--- src/rtl/shift_row_pkg.sv ---
// Shared AES definitions: the 128-bit state type, byte access helper and the
// ShiftRows / InvShiftRows byte-index maps.
package shift_row_pkg;

    typedef logic [127:0] state_t;

    localparam int NUM_BYTES = 16;

    // Entry k names the input byte that lands in output byte k (byte 0 = MSB byte).
    localparam logic [3:0] SHIFT_ROWS_MAP [NUM_BYTES] = '{
        4'd0,  4'd5,  4'd10, 4'd15,
        4'd4,  4'd9,  4'd14, 4'd3,
        4'd8,  4'd13, 4'd2,  4'd7,
        4'd12, 4'd1,  4'd6,  4'd11
    };

    localparam logic [3:0] INV_SHIFT_ROWS_MAP [NUM_BYTES] = '{
        4'd0,  4'd13, 4'd10, 4'd7,
        4'd4,  4'd1,  4'd14, 4'd11,
        4'd8,  4'd5,  4'd2,  4'd15,
        4'd12, 4'd9,  4'd6,  4'd3
    };

    // Byte idx of the state, counting from the most significant byte.
    function automatic logic [7:0] get_byte(input state_t s, input logic [3:0] idx);
        state_t t;
        t = s << (8 * idx);
        return t[127:120];
    endfunction

endpackage

--- src/rtl/shift_row_perm.sv ---
// Combinational AES row rotation: forward ShiftRows when encrypt=1,
// InvShiftRows otherwise.
module shift_row_perm
    import shift_row_pkg::*;
(
    input  logic   encrypt,
    input  state_t state_in,
    output state_t state_out
);

    for (genvar k = 0; k < NUM_BYTES; k++) begin : g_byte
        assign state_out[127-8*k -: 8] = encrypt ? get_byte(state_in, SHIFT_ROWS_MAP[k])
                                                 : get_byte(state_in, INV_SHIFT_ROWS_MAP[k]);
    end

endmodule

--- src/rtl/shift_row.sv ---
// Registered ShiftRows / InvShiftRows stage of the AES round datapath,
// one state per cycle with one cycle of latency.
module shift_row
    import shift_row_pkg::*;
(
    input  logic         clk,
    input  logic         rst,
    input  logic         in_valid,
    input  logic         encrypt,
    input  logic [127:0] in_diffusion,
    output logic         out_valid,
    output logic [127:0] shifted
);

    // Valid-only handshake: a state is taken whenever in_valid is high at a
    // rising edge, and its result is presented for exactly one cycle with
    // out_valid high. There is no ready; the consumer must accept it then.

    state_t perm_out;

    shift_row_perm u_perm (
        .encrypt   (encrypt),
        .state_in  (in_diffusion),
        .state_out (perm_out)
    );

    always_ff @(posedge clk or posedge rst) begin
        if (rst) begin
            shifted   <= '0;
            out_valid <= 1'b0;
        end else begin
            out_valid <= in_valid;
            // Bubbles leave the last result visible on shifted.
            if (in_valid) begin
                shifted <= perm_out;
            end
        end
    end

endmodule

--- config.mk ---
export PLATFORM = ihp-sg13g2
export DESIGN_NAME = shift_row
export DESIGN_NICKNAME = d
export VERILOG_FILES = /design/src/rtl/shift_row_pkg.sv /design/src/rtl/shift_row_perm.sv /design/src/rtl/shift_row.sv
export SDC_FILE = /design/constraint.sdc
export NUM_CORES = 1
export LEC_CHECK = 0
export BUFFER_PORTS_ARGS = -buffer_cell sg13g2_buf_4
export CAP_MARGIN = 20
export CORE_ASPECT_RATIO = 1.5
export CORE_UTILIZATION = 35
export CTS_BUF_LIST = sg13g2_buf_4 sg13g2_buf_8
export DETAILED_ROUTE_END_ITERATION = 10
export PLACE_DENSITY = 0.71
export SYNTH_ARGS = -nofsm -noshare
export SYNTH_HDL_FRONTEND = slang
export SYNTH_SLANG_ARGS = --single-unit
--- constraint.sdc ---
create_clock -name clk -period 3.6 [get_ports clk]
set_input_delay 0.36 -clock clk [delete_from_list [all_inputs] [get_ports clk]]
set_output_delay 0.36 -clock clk [all_outputs]
set_load 0.05 [all_outputs]
==> results of run 1 <==
-- flip-flops by register name (all words and copies together) (netlist names) --
| register | flops |
|---|---|
| shifted | 128 |
| out_valid | 1 |
-- layout make-up --
| class | instances | share of cell area |
|---|---|---|
| flip-flops and latches | 129 | 0.418 |
| repair buffers | 309 | 0.273 |
| multi-input cells | 192 | 0.231 |
| clock buffers | 49 | 0.0765 |
| clock inverters | 1 | 0.000360 |
| inverters | 1 | 0.000360 |
-- logic make-up after synthesis --
family | count (synthesis) | synth area share
buffers and inverters | 23 | 0.0665
DFF | 129 | 0.601
muxes | 192 | 0.332
-- worst max-delay path by stage --
| stage | to | slack, ns | depth (start not counted) |
|---|---|---|---|
| final | shifted[45]$_DFFE_PP0P_ | 2.19 | 6 |
| after floorplan | out_valid$_DFF_PP0_ | 0.83 | 1 |
| after detailed placement | shifted[41]$_DFFE_PP0P_ | 1.87 | 6 |
| after global placement | shifted[45]$_DFFE_PP0P_ | 1.93 | 6 |
| after CTS | shifted[44]$_DFFE_PP0P_ | 2.17 | 6 |
| after global routing | shifted[41]$_DFFE_PP0P_ | 2.09 | 6 |
-- per-layer routing --
layer   up-vias  GRT usage
Metal2     1752      0.176
Metal5        -          0
Metal3       12      0.122
Metal4        0          0
Metal1     2019          -
-- cell usage after synthesis --
cell	n	area, µm²
mux2_1	188	3410
dfrbpq_1	129	6320
buf_8	14	330
buf_16	8	363
mux2_2	4	79.8
inv_1	1	5.44
-- critical path, cell delays in order --
cell and delay (ns):
buf_4 0.06, inv_1 0.13, buf_1 0.26, buf_1 0.22, buf_1 0.23, buf_1 0.26
-- power groups by stage --
stage | clock network [mW] | registers, mW | logic (mW)
6_report | 1.47 | 2.15 | 0.753
5_1_grt | 1.57 | 2.17 | 0.787
4_1_cts | 1.49 | 2.16 | 0.760
3_5_place_dp | 0 | 2.17 | 0.760
3_3_place_gp | 0 | 2.16 | 0.752
2_1_floorplan | 0 | 2.42 | 0.209
==> flow_metrics.env, run 1 <==
export IMPL_cts_hold_buf=0
export IMPL_total_power_mw=4.38
export IMPL_pre_cts_ws_ns=1.87
export IMPL_insertedDiodeCount=0
export IMPL_place_inst=631
export IMPL_endpoint_kind="async pin"
export IMPL_hold_depth=2
export IMPL_place_area_mm2=0.0139
export IMPL_regArea_mm2=0.00632
export IMPL_fin_crit_ns=1.41
export IMPL_worstSetupStartpoint="rst"
export IMPL_mostFrequentLayoutCell="buf_4"
export IMPL_instances_no_fill=681
export IMPL_dr_wl_metal4_um=37
export IMPL_fin_crit_sh=0.393
export IMPL_synth_seq_area_share=0.601
export IMPL_die_area_mm2=0.0436
export IMPL_cts_htree_levels=5
export IMPL_yosysWarnings=1
export IMPL_grt_max_degree=17
export IMPL_root_buffer="buf_8"
export IMPL_sw_frac_of_total=0.215
export IMPL_grt_total_usage=0.0733
export IMPL_path_max_fanout=8
export IMPL_clk_pin_slew_ns=0.03
export IMPL_r2r_end="shifted[53]$_DFFE_PP0P_"
export IMPL_min_to="shifted[31]$_DFFE_PP0P_"
export IMPL_path_class="input port to async pin"
export IMPL_dp_final_hpwl_um=19300
export IMPL_routedWlPerCell_um=34.5
export IMPL_min_delay_start="in_diffusion[31]"
export IMPL_status="finished with violations"
export IMPL_die_h_um=247
export IMPL_multi_input_area_mm2=0.00349
export IMPL_vias_per_cell=5.56
export IMPL_setup_slack_ns=2.19
export IMPL_rrSetupSlack_ns=3.17
export IMPL_synth_cell_area_mm2=0.0105
export IMPL_p_switching_mw=0.942
export IMPL_start_util=0.358
export IMPL_route_detailed_drc=0
export IMPL_cap_viol_max_count=0
export IMPL_final_core_util=0.515
export IMPL_drt_initial_drc_count=210
export IMPL_cp_arrival_ns=1.52
export IMPL_coreArea_mm2=0.0293
export IMPL_wl_metal2_um=12300
export IMPL_vias=3783
export IMPL_layout_drive_gt1_share=0.461
export IMPL_hold_path_class="input port to flip-flop"
export IMPL_syn_nets=476
export IMPL_final_cell_mix="buf_4 (260), mux2_1 (188), dfrbpq_1 (129), buf_8 (49), buf_1 (48)"
export IMPL_final_nets=814
export IMPL_postRouteAntennaNets=0
export IMPL_tns_ns=0
export IMPL_drv_slew=0
export IMPL_synthCells=344
export IMPL_top_layer_used="Metal4"
export IMPL_holdWs_ns=0.256
export IMPL_synth_seq_cells=129
export IMPL_area_growth_pct=43.8
export IMPL_final_cell_area_mm2=0.0151
export IMPL_pwr_share_clk=0.336
export IMPL_cts_tree="built"
export IMPL_p_leak_nw=1050
export IMPL_insertion_delay_ns=0.29
export IMPL_tightest_slew_ns=0.241
export IMPL_peakVddDrop_mv=3.43
export IMPL_r2r_start="shifted[53]$_DFFE_PP0P_"
export IMPL_cts_buffers_inserted=49
export IMPL_grt_ovfl_total=0
export IMPL_nFillCells=1512
export IMPL_crit_required_ns=3.71
export IMPL_ff2ff_path_depth=1
export IMPL_cts_resized=0
export IMPL_power_frac_seq=0.492
export IMPL_rsz0062_at_grt="false"
export IMPL_clock_path_buffers=3
export IMPL_port_buffers=260
export IMPL_synth_distinct_cells=6
export IMPL_violations="fanout limit"
export IMPL_wirelength_um=23500
export IMPL_core_rowCount=55
export IMPL_syn_mean_instance_area_um2=30.5
export IMPL_first_global_vias=4398
export IMPL_nWellTaps=0
export IMPL_antenna_found_initial=0
export IMPL_ioPinCount=261
export IMPL_postCtsSetupRepairBufs=0
export IMPL_pwr_share_comb=0.172
export IMPL_slew_headroom=0.904
export IMPL_drv_fanout=1
export IMPL_place_gp_congestion=0.584
export IMPL_intPower_mw=3.43
export IMPL_finalHoldViolCount=0
export IMPL_fmax_mhz=707
export IMPL_setup_worst_path_start_class="input port"
export IMPL_grt_pass1_wl_um=35300
export IMPL_wl_metal3_um=11100
export IMPL_p_per_area_mw_per_mm2=290
export IMPL_finalSetupViolations=0
export IMPL_dr_pass1_iters=4
export IMPL_finClkSkew_ns=0
export IMPL_chipWidth_um=176
export IMPL_cts_sinks=129
Power figures use the tool's default switching activity.
==> inputs of run 2 (changes only) <==
--- a/config.mk
+++ b/config.mk
@@ -5,13 +5,14 @@
 export SDC_FILE = /design/constraint.sdc
 export NUM_CORES = 1
 export LEC_CHECK = 0
+export ABC_AREA = 1
 export BUFFER_PORTS_ARGS = -buffer_cell sg13g2_buf_4
 export CAP_MARGIN = 20
 export CORE_ASPECT_RATIO = 1.5
 export CORE_UTILIZATION = 35
 export CTS_BUF_LIST = sg13g2_buf_4 sg13g2_buf_8
 export DETAILED_ROUTE_END_ITERATION = 10
-export PLACE_DENSITY = 0.71
+export PLACE_DENSITY = 0.72
 export SYNTH_ARGS = -nofsm -noshare
 export SYNTH_HDL_FRONTEND = slang
 export SYNTH_SLANG_ARGS = --single-unit
==> constraint.sdc (replaced) <==
create_clock -name clk -period 1.3 [get_ports clk]
set_input_delay 0.13 -clock clk [delete_from_list [all_inputs] [get_ports clk]]
set_output_delay 0.13 -clock clk [all_outputs]
set_load 0.05 [all_outputs]
==> run 2 against run 1 <==
The flow still finishes with violations (fanout limit). Area after synthesis up 15%. Worst hold slack worse by 0.23 ns. Register-to-register slack worse by 2.3 ns. Die area up 12%. Non-clock buffer count up 80. First-iteration DRC count down 23%. Critical path depth down 5. Clock power rose to 2.8 times the previous value. Global-route usage up 0.24 points. Via count up 36%. Sequential cell count unchanged.
==> flow_metrics.env, run 2 <==
export IMPL_vias_per_cell=5.07
export IMPL_synth_ff_type="dfrbpq_1"
export IMPL_power_frac_seq=0.484
export IMPL_p_switching_mw=2.68
export IMPL_first_global_vias=5562
export IMPL_synth_most_common_cell="dfrbpq_1"
export IMPL_start_util=0.358
export IMPL_yosysTopAreaCellShare=0.524
export IMPL_cp_depth=1
export IMPL_synthMuxAreaShare=0.0968
export IMPL_antenna_found_initial=0
export IMPL_final_nets=1151
export IMPL_drv_slew=0
export IMPL_largest_reg_flops=128
export IMPL_status="finished with violations"
export IMPL_place_gp_congestion=0.522
export IMPL_nWellTaps=0
export IMPL_core_rowCount=59
export IMPL_postRouteAntennaNets=0
export IMPL_endpoint_kind="primary output"
export IMPL_routedWlPerCell_um=27.7
export IMPL_cts_htree_levels=5
export IMPL_fin_crit_sh=0.634
export IMPL_slowest_stage="dfrbpq_1"
export IMPL_chipWidth_um=187
export IMPL_root_buffer="buf_8"
export IMPL_clk_pin_slew_ns=0.02
export IMPL_ff2ff_path_depth=1
export IMPL_synth_simple_area_share=0.301
export IMPL_insertedDiodeCount=0
export IMPL_fmax_mhz=1210
export IMPL_layout_drive_gt1_share=0.487
export IMPL_grt_ovfl_total=0
export IMPL_crit_required_ns=1.17
export IMPL_tightest_slew_ns=0.236
export IMPL_finalSetupViolations=0
export IMPL_final_cell_mix="buf_4 (261), dfrbpq_1 (129), nand2_2 (112), nand2_1 (80), buf_1 (74)"
export IMPL_intPower_mw=9.51
export IMPL_finClkSkew_ns=0
export IMPL_nFillCells=1829
export IMPL_place_area_mm2=0.0156
export IMPL_cp_arrival_ns=0.69
export IMPL_violations="fanout limit"
export IMPL_pwr_share_comb=0.182
export IMPL_syn_nets=746
export IMPL_die_h_um=262
export IMPL_synth_compound_area_frac=0
export IMPL_hold_depth=2
export IMPL_regMostFlops="shifted"
export IMPL_synth_seq_cells=129
export IMPL_cts_buffers_inserted=49
export IMPL_vias=5163
export IMPL_synth_xor_area_frac=0
export IMPL_synth_area_leaders="dfrbpq_1 (52%), nand2_2 (10%), mux2_1 (9.0%), nor2b_2 (5.9%), nand2_1 (4.8%)"
export IMPL_drv_fanout=1
export IMPL_slew_headroom=0.906
export IMPL_p_per_area_mw_per_mm2=699
export IMPL_synthCells=614
export IMPL_area_growth_pct=44.6
export IMPL_synth_common_cells="dfrbpq_1 (129), nand2_2 (112), nand2_1 (80)"
export IMPL_cts_hold_buf=23
export IMPL_setup_worst_path_start_class="flip-flop"
export IMPL_cts_tree="built"
export IMPL_ioPinCount=261
export IMPL_synth_cell_area_mm2=0.0121
export IMPL_dp_final_hpwl_um=21600
export IMPL_cap_viol_max_count=0
export IMPL_pwr_share_clk=0.334
export IMPL_synth_seq_area_share=0.524
export IMPL_cpLargestDelayFamily="flip-flops"
export IMPL_grt_total_usage=0.0756
export IMPL_insertion_delay_ns=0.30
export IMPL_grt_pass1_wl_um=40900
export IMPL_clock_path_buffers=3
export IMPL_mostFrequentLayoutCell="buf_4"
export IMPL_wirelength_um=28200
export IMPL_cts_sinks=129
export IMPL_tns_ns=0
export IMPL_syn_mean_instance_area_um2=19.7
export IMPL_top_regs="shifted x128, out_valid x1"
export IMPL_crit_chain="buf_4"
export IMPL_dr_pass1_iters=4
export IMPL_peakVddDrop_mv=9.14
export IMPL_route_detailed_drc=0
export IMPL_postCtsSetupRepairBufs=0
export IMPL_final_cell_area_mm2=0.0174
export IMPL_synth_distinct_cells=15
export IMPL_port_buffers=260
export IMPL_crit_buf_inv=1
export IMPL_coreArea_mm2=0.0337
export IMPL_sw_frac_of_total=0.220
export IMPL_yosysWarnings=1
export IMPL_yosysTopAreaCell="dfrbpq_1"
export IMPL_p_leak_nw=1190
export IMPL_cts_resized=0
export IMPL_rsz0062_at_grt="false"
export IMPL_hold_path_class="input port to flip-flop"
export IMPL_cp_slowest_stage_delay_ns=0.23
export IMPL_path_max_fanout=2
export IMPL_fin_crit_ns=0.824
export IMPL_finalHoldViolCount=0
export IMPL_die_area_mm2=0.0490
export IMPL_synth_comb_area_leader="simple AND/OR/NAND/NOR gates"
export IMPL_path_class="flip-flop to primary output"
export IMPL_drt_initial_drc_count=162
export IMPL_grt_max_degree=17
run 2: cell families after synthesis:
kind of cell,after synthesis
flip-flops,129
multiplexers,64
AND/OR/NAND/NOR,384
buffers and inverters,37
run 2: worst paths after layout:
kind / start / endpoint / slack (ns)
worst min register to register: shifted[48]$_DFFE_PP0P_ / shifted[48]$_DFFE_PP0P_ / 0.29
worst max-delay path: shifted[53]$_DFFE_PP0P_ / shifted[53] / 0.48
min in group asynchronous: rst / out_valid$_DFF_PP0_ / 0.19
max in group asynchronous: rst / shifted[58]$_DFFE_PP0P_ / 0.76
worst min-delay path: in_diffusion[73] / shifted[9]$_DFFE_PP0P_ / 0.02
worst max register to register: shifted[12]$_DFFE_PP0P_ / shifted[12]$_DFFE_PP0P_ / 0.84
run 2: final cells by class:
| class | instances | area (µm²) | area share |
|---|---|---|---|
| clock buffers | 49 | 1160 | 0.0662 |
| inverters | 2 | 21.8 | 0.00125 |
| repair buffers | 389 | 5150 | 0.295 |
| multi-input cells | 448 | 4800 | 0.275 |
| clock inverters | 1 | 5.44 | 0.000312 |
| flip-flops and latches | 129 | 6320 | 0.362 |
run 2: through the flow:
stage | hold WS [ns] | std cells | util | power, mW | setup WS, ns
3_3_place_gp | 0.286 | 926 | 0.463 | 8.06 | 0.340
6_report | 0.0233 | 1018 | 0.517 | 12.2 | 0.476
2_1_floorplan | 0.162 | 614 | - | 7.25 | 0.402
3_5_place_dp | 0.291 | 926 | 0.463 | 8.08 | 0.329
4_1_cts | 0.0000991 | 999 | 0.508 | 12.2 | 0.432
5_1_grt | 0.000596 | 1018 | 0.517 | 12.6 | 0.400
run 2: power groups by stage:
stage	combinational (mW)	clock [mW]	sequential, mW
2_1_floorplan	0.692	0	6.55
3_3_place_gp	2.13	0	5.93
3_5_place_dp	2.15	0	5.93
4_1_cts	2.20	4.13	5.90
5_1_grt	2.34	4.34	5.93
6_report	2.22	4.07	5.90
run 2: layer usage:
metal	vias up	share of wire	global-route usage	wire length (µm)
Metal3	28	0.43	0.118	12200
Metal1	2830	-	-	-
Metal4	0	0.0027	0	76
Metal5	-	0	0	0
Metal2	2305	0.56	0.191	15900
==> inputs of run 3 (changes only) <==
--- a/config.mk
+++ b/config.mk
@@ -12,7 +12,7 @@
 export CORE_UTILIZATION = 35
 export CTS_BUF_LIST = sg13g2_buf_4 sg13g2_buf_8
 export DETAILED_ROUTE_END_ITERATION = 10
-export PLACE_DENSITY = 0.72
+export PLACE_DENSITY = 0.69
 export SYNTH_ARGS = -nofsm -noshare
 export SYNTH_HDL_FRONTEND = slang
 export SYNTH_SLANG_ARGS = --single-unit
==> constraint.sdc (replaced) <==
create_clock -name clk -period 0.85 [get_ports clk]
set_input_delay 0.085 -clock clk [delete_from_list [all_inputs] [get_ports clk]]
set_output_delay 0.085 -clock clk [all_outputs]
set_load 0.05 [all_outputs]
==> run 3 against run 2 <==
Die area unchanged. Clock skew unchanged. Utilization increased by 1.9 points. Combinational power rose by 59%. Largest power group unchanged. Worst hold slack gained 0.012 ns. The run still ends with fanout limit unresolved. Register-to-register slack worse by 0.44 ns. Non-clock buffer count is 23 higher. Clock power rose by 53%. Critical endpoint is now shifted[90].
==> flow_metrics.env, run 3 (same netlist as run 2, synthesis figures left out) <==
export IMPL_status="finished with violations"
export IMPL_violations="fanout limit"
export IMPL_path_class="flip-flop to primary output"
export IMPL_holdWs_ns=0.0357
export IMPL_coreArea_mm2=0.0337
export IMPL_grt_ovfl_total=0
export IMPL_slew_headroom=0.916
export IMPL_rsz0062_at_grt="false"
export IMPL_cts_htree_levels=5
export IMPL_antenna_found_initial=0
export IMPL_root_buffer="buf_8"
export IMPL_cpLargestDelayFamily="flip-flops"
export IMPL_pre_cts_ws_ns=-0.0810
export IMPL_area_growth_pct=50.0
export IMPL_final_nets=1174
export IMPL_port_buffers=260
export IMPL_fin_crit_ns=0.729
export IMPL_cts_hold_buf=64
export IMPL_endpoint_kind="primary output"
export IMPL_drt_initial_drc_count=183
export IMPL_drv_slew=0
export IMPL_largest_reg_flops=128
export IMPL_grt_pass1_wl_um=42300
export IMPL_top_regs="shifted x128, out_valid x1"
export IMPL_slowest_stage="dfrbpq_1"
export IMPL_finalSetupViolations=0
export IMPL_regMostFlops="shifted"
export IMPL_routedWlPerCell_um=27.1
export IMPL_setup_worst_path_start_class="flip-flop"
export IMPL_dr_pass1_iters=4
export IMPL_fmax_mhz=1370
export IMPL_mostFrequentLayoutCell="buf_4"
export IMPL_wl_metal3_um=12500
export IMPL_cp_slowest_stage_delay_ns=0.20
export IMPL_cp_arrival_ns=0.64
export IMPL_finalHoldViolCount=0
export IMPL_insertion_delay_ns=0.29
export IMPL_clock_path_buffers=3
export IMPL_hold_path_class="input port to flip-flop"
export IMPL_die_area_mm2=0.0490
export IMPL_vias=5207
export IMPL_chipWidth_um=187
export IMPL_cts_buffers_inserted=49
export IMPL_wl_metal2_um=15600
export IMPL_dr_wl_metal4_um=117
export IMPL_crit_required_ns=0.76
export IMPL_drv_fanout=1
export IMPL_tightest_slew_ns=0.211
export IMPL_dp_final_hpwl_um=21700
export IMPL_cts_tree="built"
export IMPL_grt_max_degree=17
export IMPL_setup_slack_ns=0.121
export IMPL_fin_crit_sh=0.857
export IMPL_postRouteAntennaNets=0
export IMPL_core_rowCount=59
export IMPL_nWellTaps=0
export IMPL_layout_drive_gt1_share=0.510
export IMPL_final_cell_mix="buf_4 (263), dfrbpq_1 (129), nand2_2 (112), nand2_1 (80)"
export IMPL_crit_chain="buf_4"
export IMPL_start_util=0.358
export IMPL_crit_buf_inv=1
export IMPL_path_max_fanout=2
export IMPL_wirelength_um=28200
export IMPL_peakVddDrop_mv=20.9
export IMPL_cts_sinks=129
export IMPL_clk_pin_slew_ns=0.03
export IMPL_postCtsSetupRepairBufs=0
export IMPL_vias_per_cell=5.00
export IMPL_ioPinCount=261
export IMPL_grt_total_usage=0.0772
export IMPL_cap_viol_max_count=0
export IMPL_finClkSkew_ns=0
export IMPL_cts_resized=0
export IMPL_die_h_um=262
export IMPL_route_detailed_drc=0
export IMPL_p_per_area_mw_per_mm2=1040
export IMPL_place_gp_congestion=0.550
export IMPL_p_leak_nw=1180
export IMPL_insertedDiodeCount=0
export IMPL_first_global_vias=5815
==> run 3: cell types whose count changed in the layout (fill, tap and decap cells not counted), sizes merged <==
cell	delta
buf	+1
dlygate4sd3	+22
==> run 3: final cells by class <==
class	instances	area, µm²
fill	1765	15600
sequential	129	6320
timing repair buffer	412	5790
multi-input combinational	448	4800
clock buffer	49	1160
inverter	2	29.0
clock inverter	1	5.44
==> run 3: worst paths after layout <==
path                                          startpoint                       end  slack (ns)  depth (start not counted)
worst max-delay path             shifted[90]$_DFFE_PP0P_               shifted[90]        0.12                          1
worst min-delay path                    in_diffusion[21]   shifted[53]$_DFFE_PP0P_        0.04                          4
worst max register to register  shifted[123]$_DFFE_PP0P_  shifted[123]$_DFFE_PP0P_        0.40                          1
worst min register to register   shifted[48]$_DFFE_PP0P_   shifted[48]$_DFFE_PP0P_        0.29                          2
max in group asynchronous                            rst   shifted[14]$_DFFE_PP0P_        0.54                          4
min in group asynchronous                            rst   shifted[15]$_DFFE_PP0P_        0.10                          3
==> run 3: routing by layer <==
metal | GRT usage | part of all wire
Metal5 | 0 | 0.000035
Metal3 | 0.122 | 0.44
Metal4 | 0 | 0.0041
Metal2 | 0.193 | 0.55
==> run 3: per-stage QoR <==
step / cell area (µm²) / util / setup TNS (ns) / cells / total power, mW
5_1_grt: 18100 / 0.537 / 0 / 1041 / 19.5
2_1_floorplan: 12100 / - / 0 / 614 / 11.1
3_5_place_dp: 15900 / 0.471 / -0.560 / 927 / 12.4
3_3_place_gp: 15900 / 0.471 / 0 / 925 / 12.4
6_report: 18100 / 0.537 / 0 / 1041 / 18.8
4_1_cts: 18100 / 0.537 / 0 / 1041 / 18.9
==> run 3: power by group <==
group | total, mW | internal, mW | switching [mW]
combinational | 3.52 | 1.66 | 1.87
clock | 6.22 | 4.21 | 2.01
sequential | 9.02 | 8.80 | 0.228
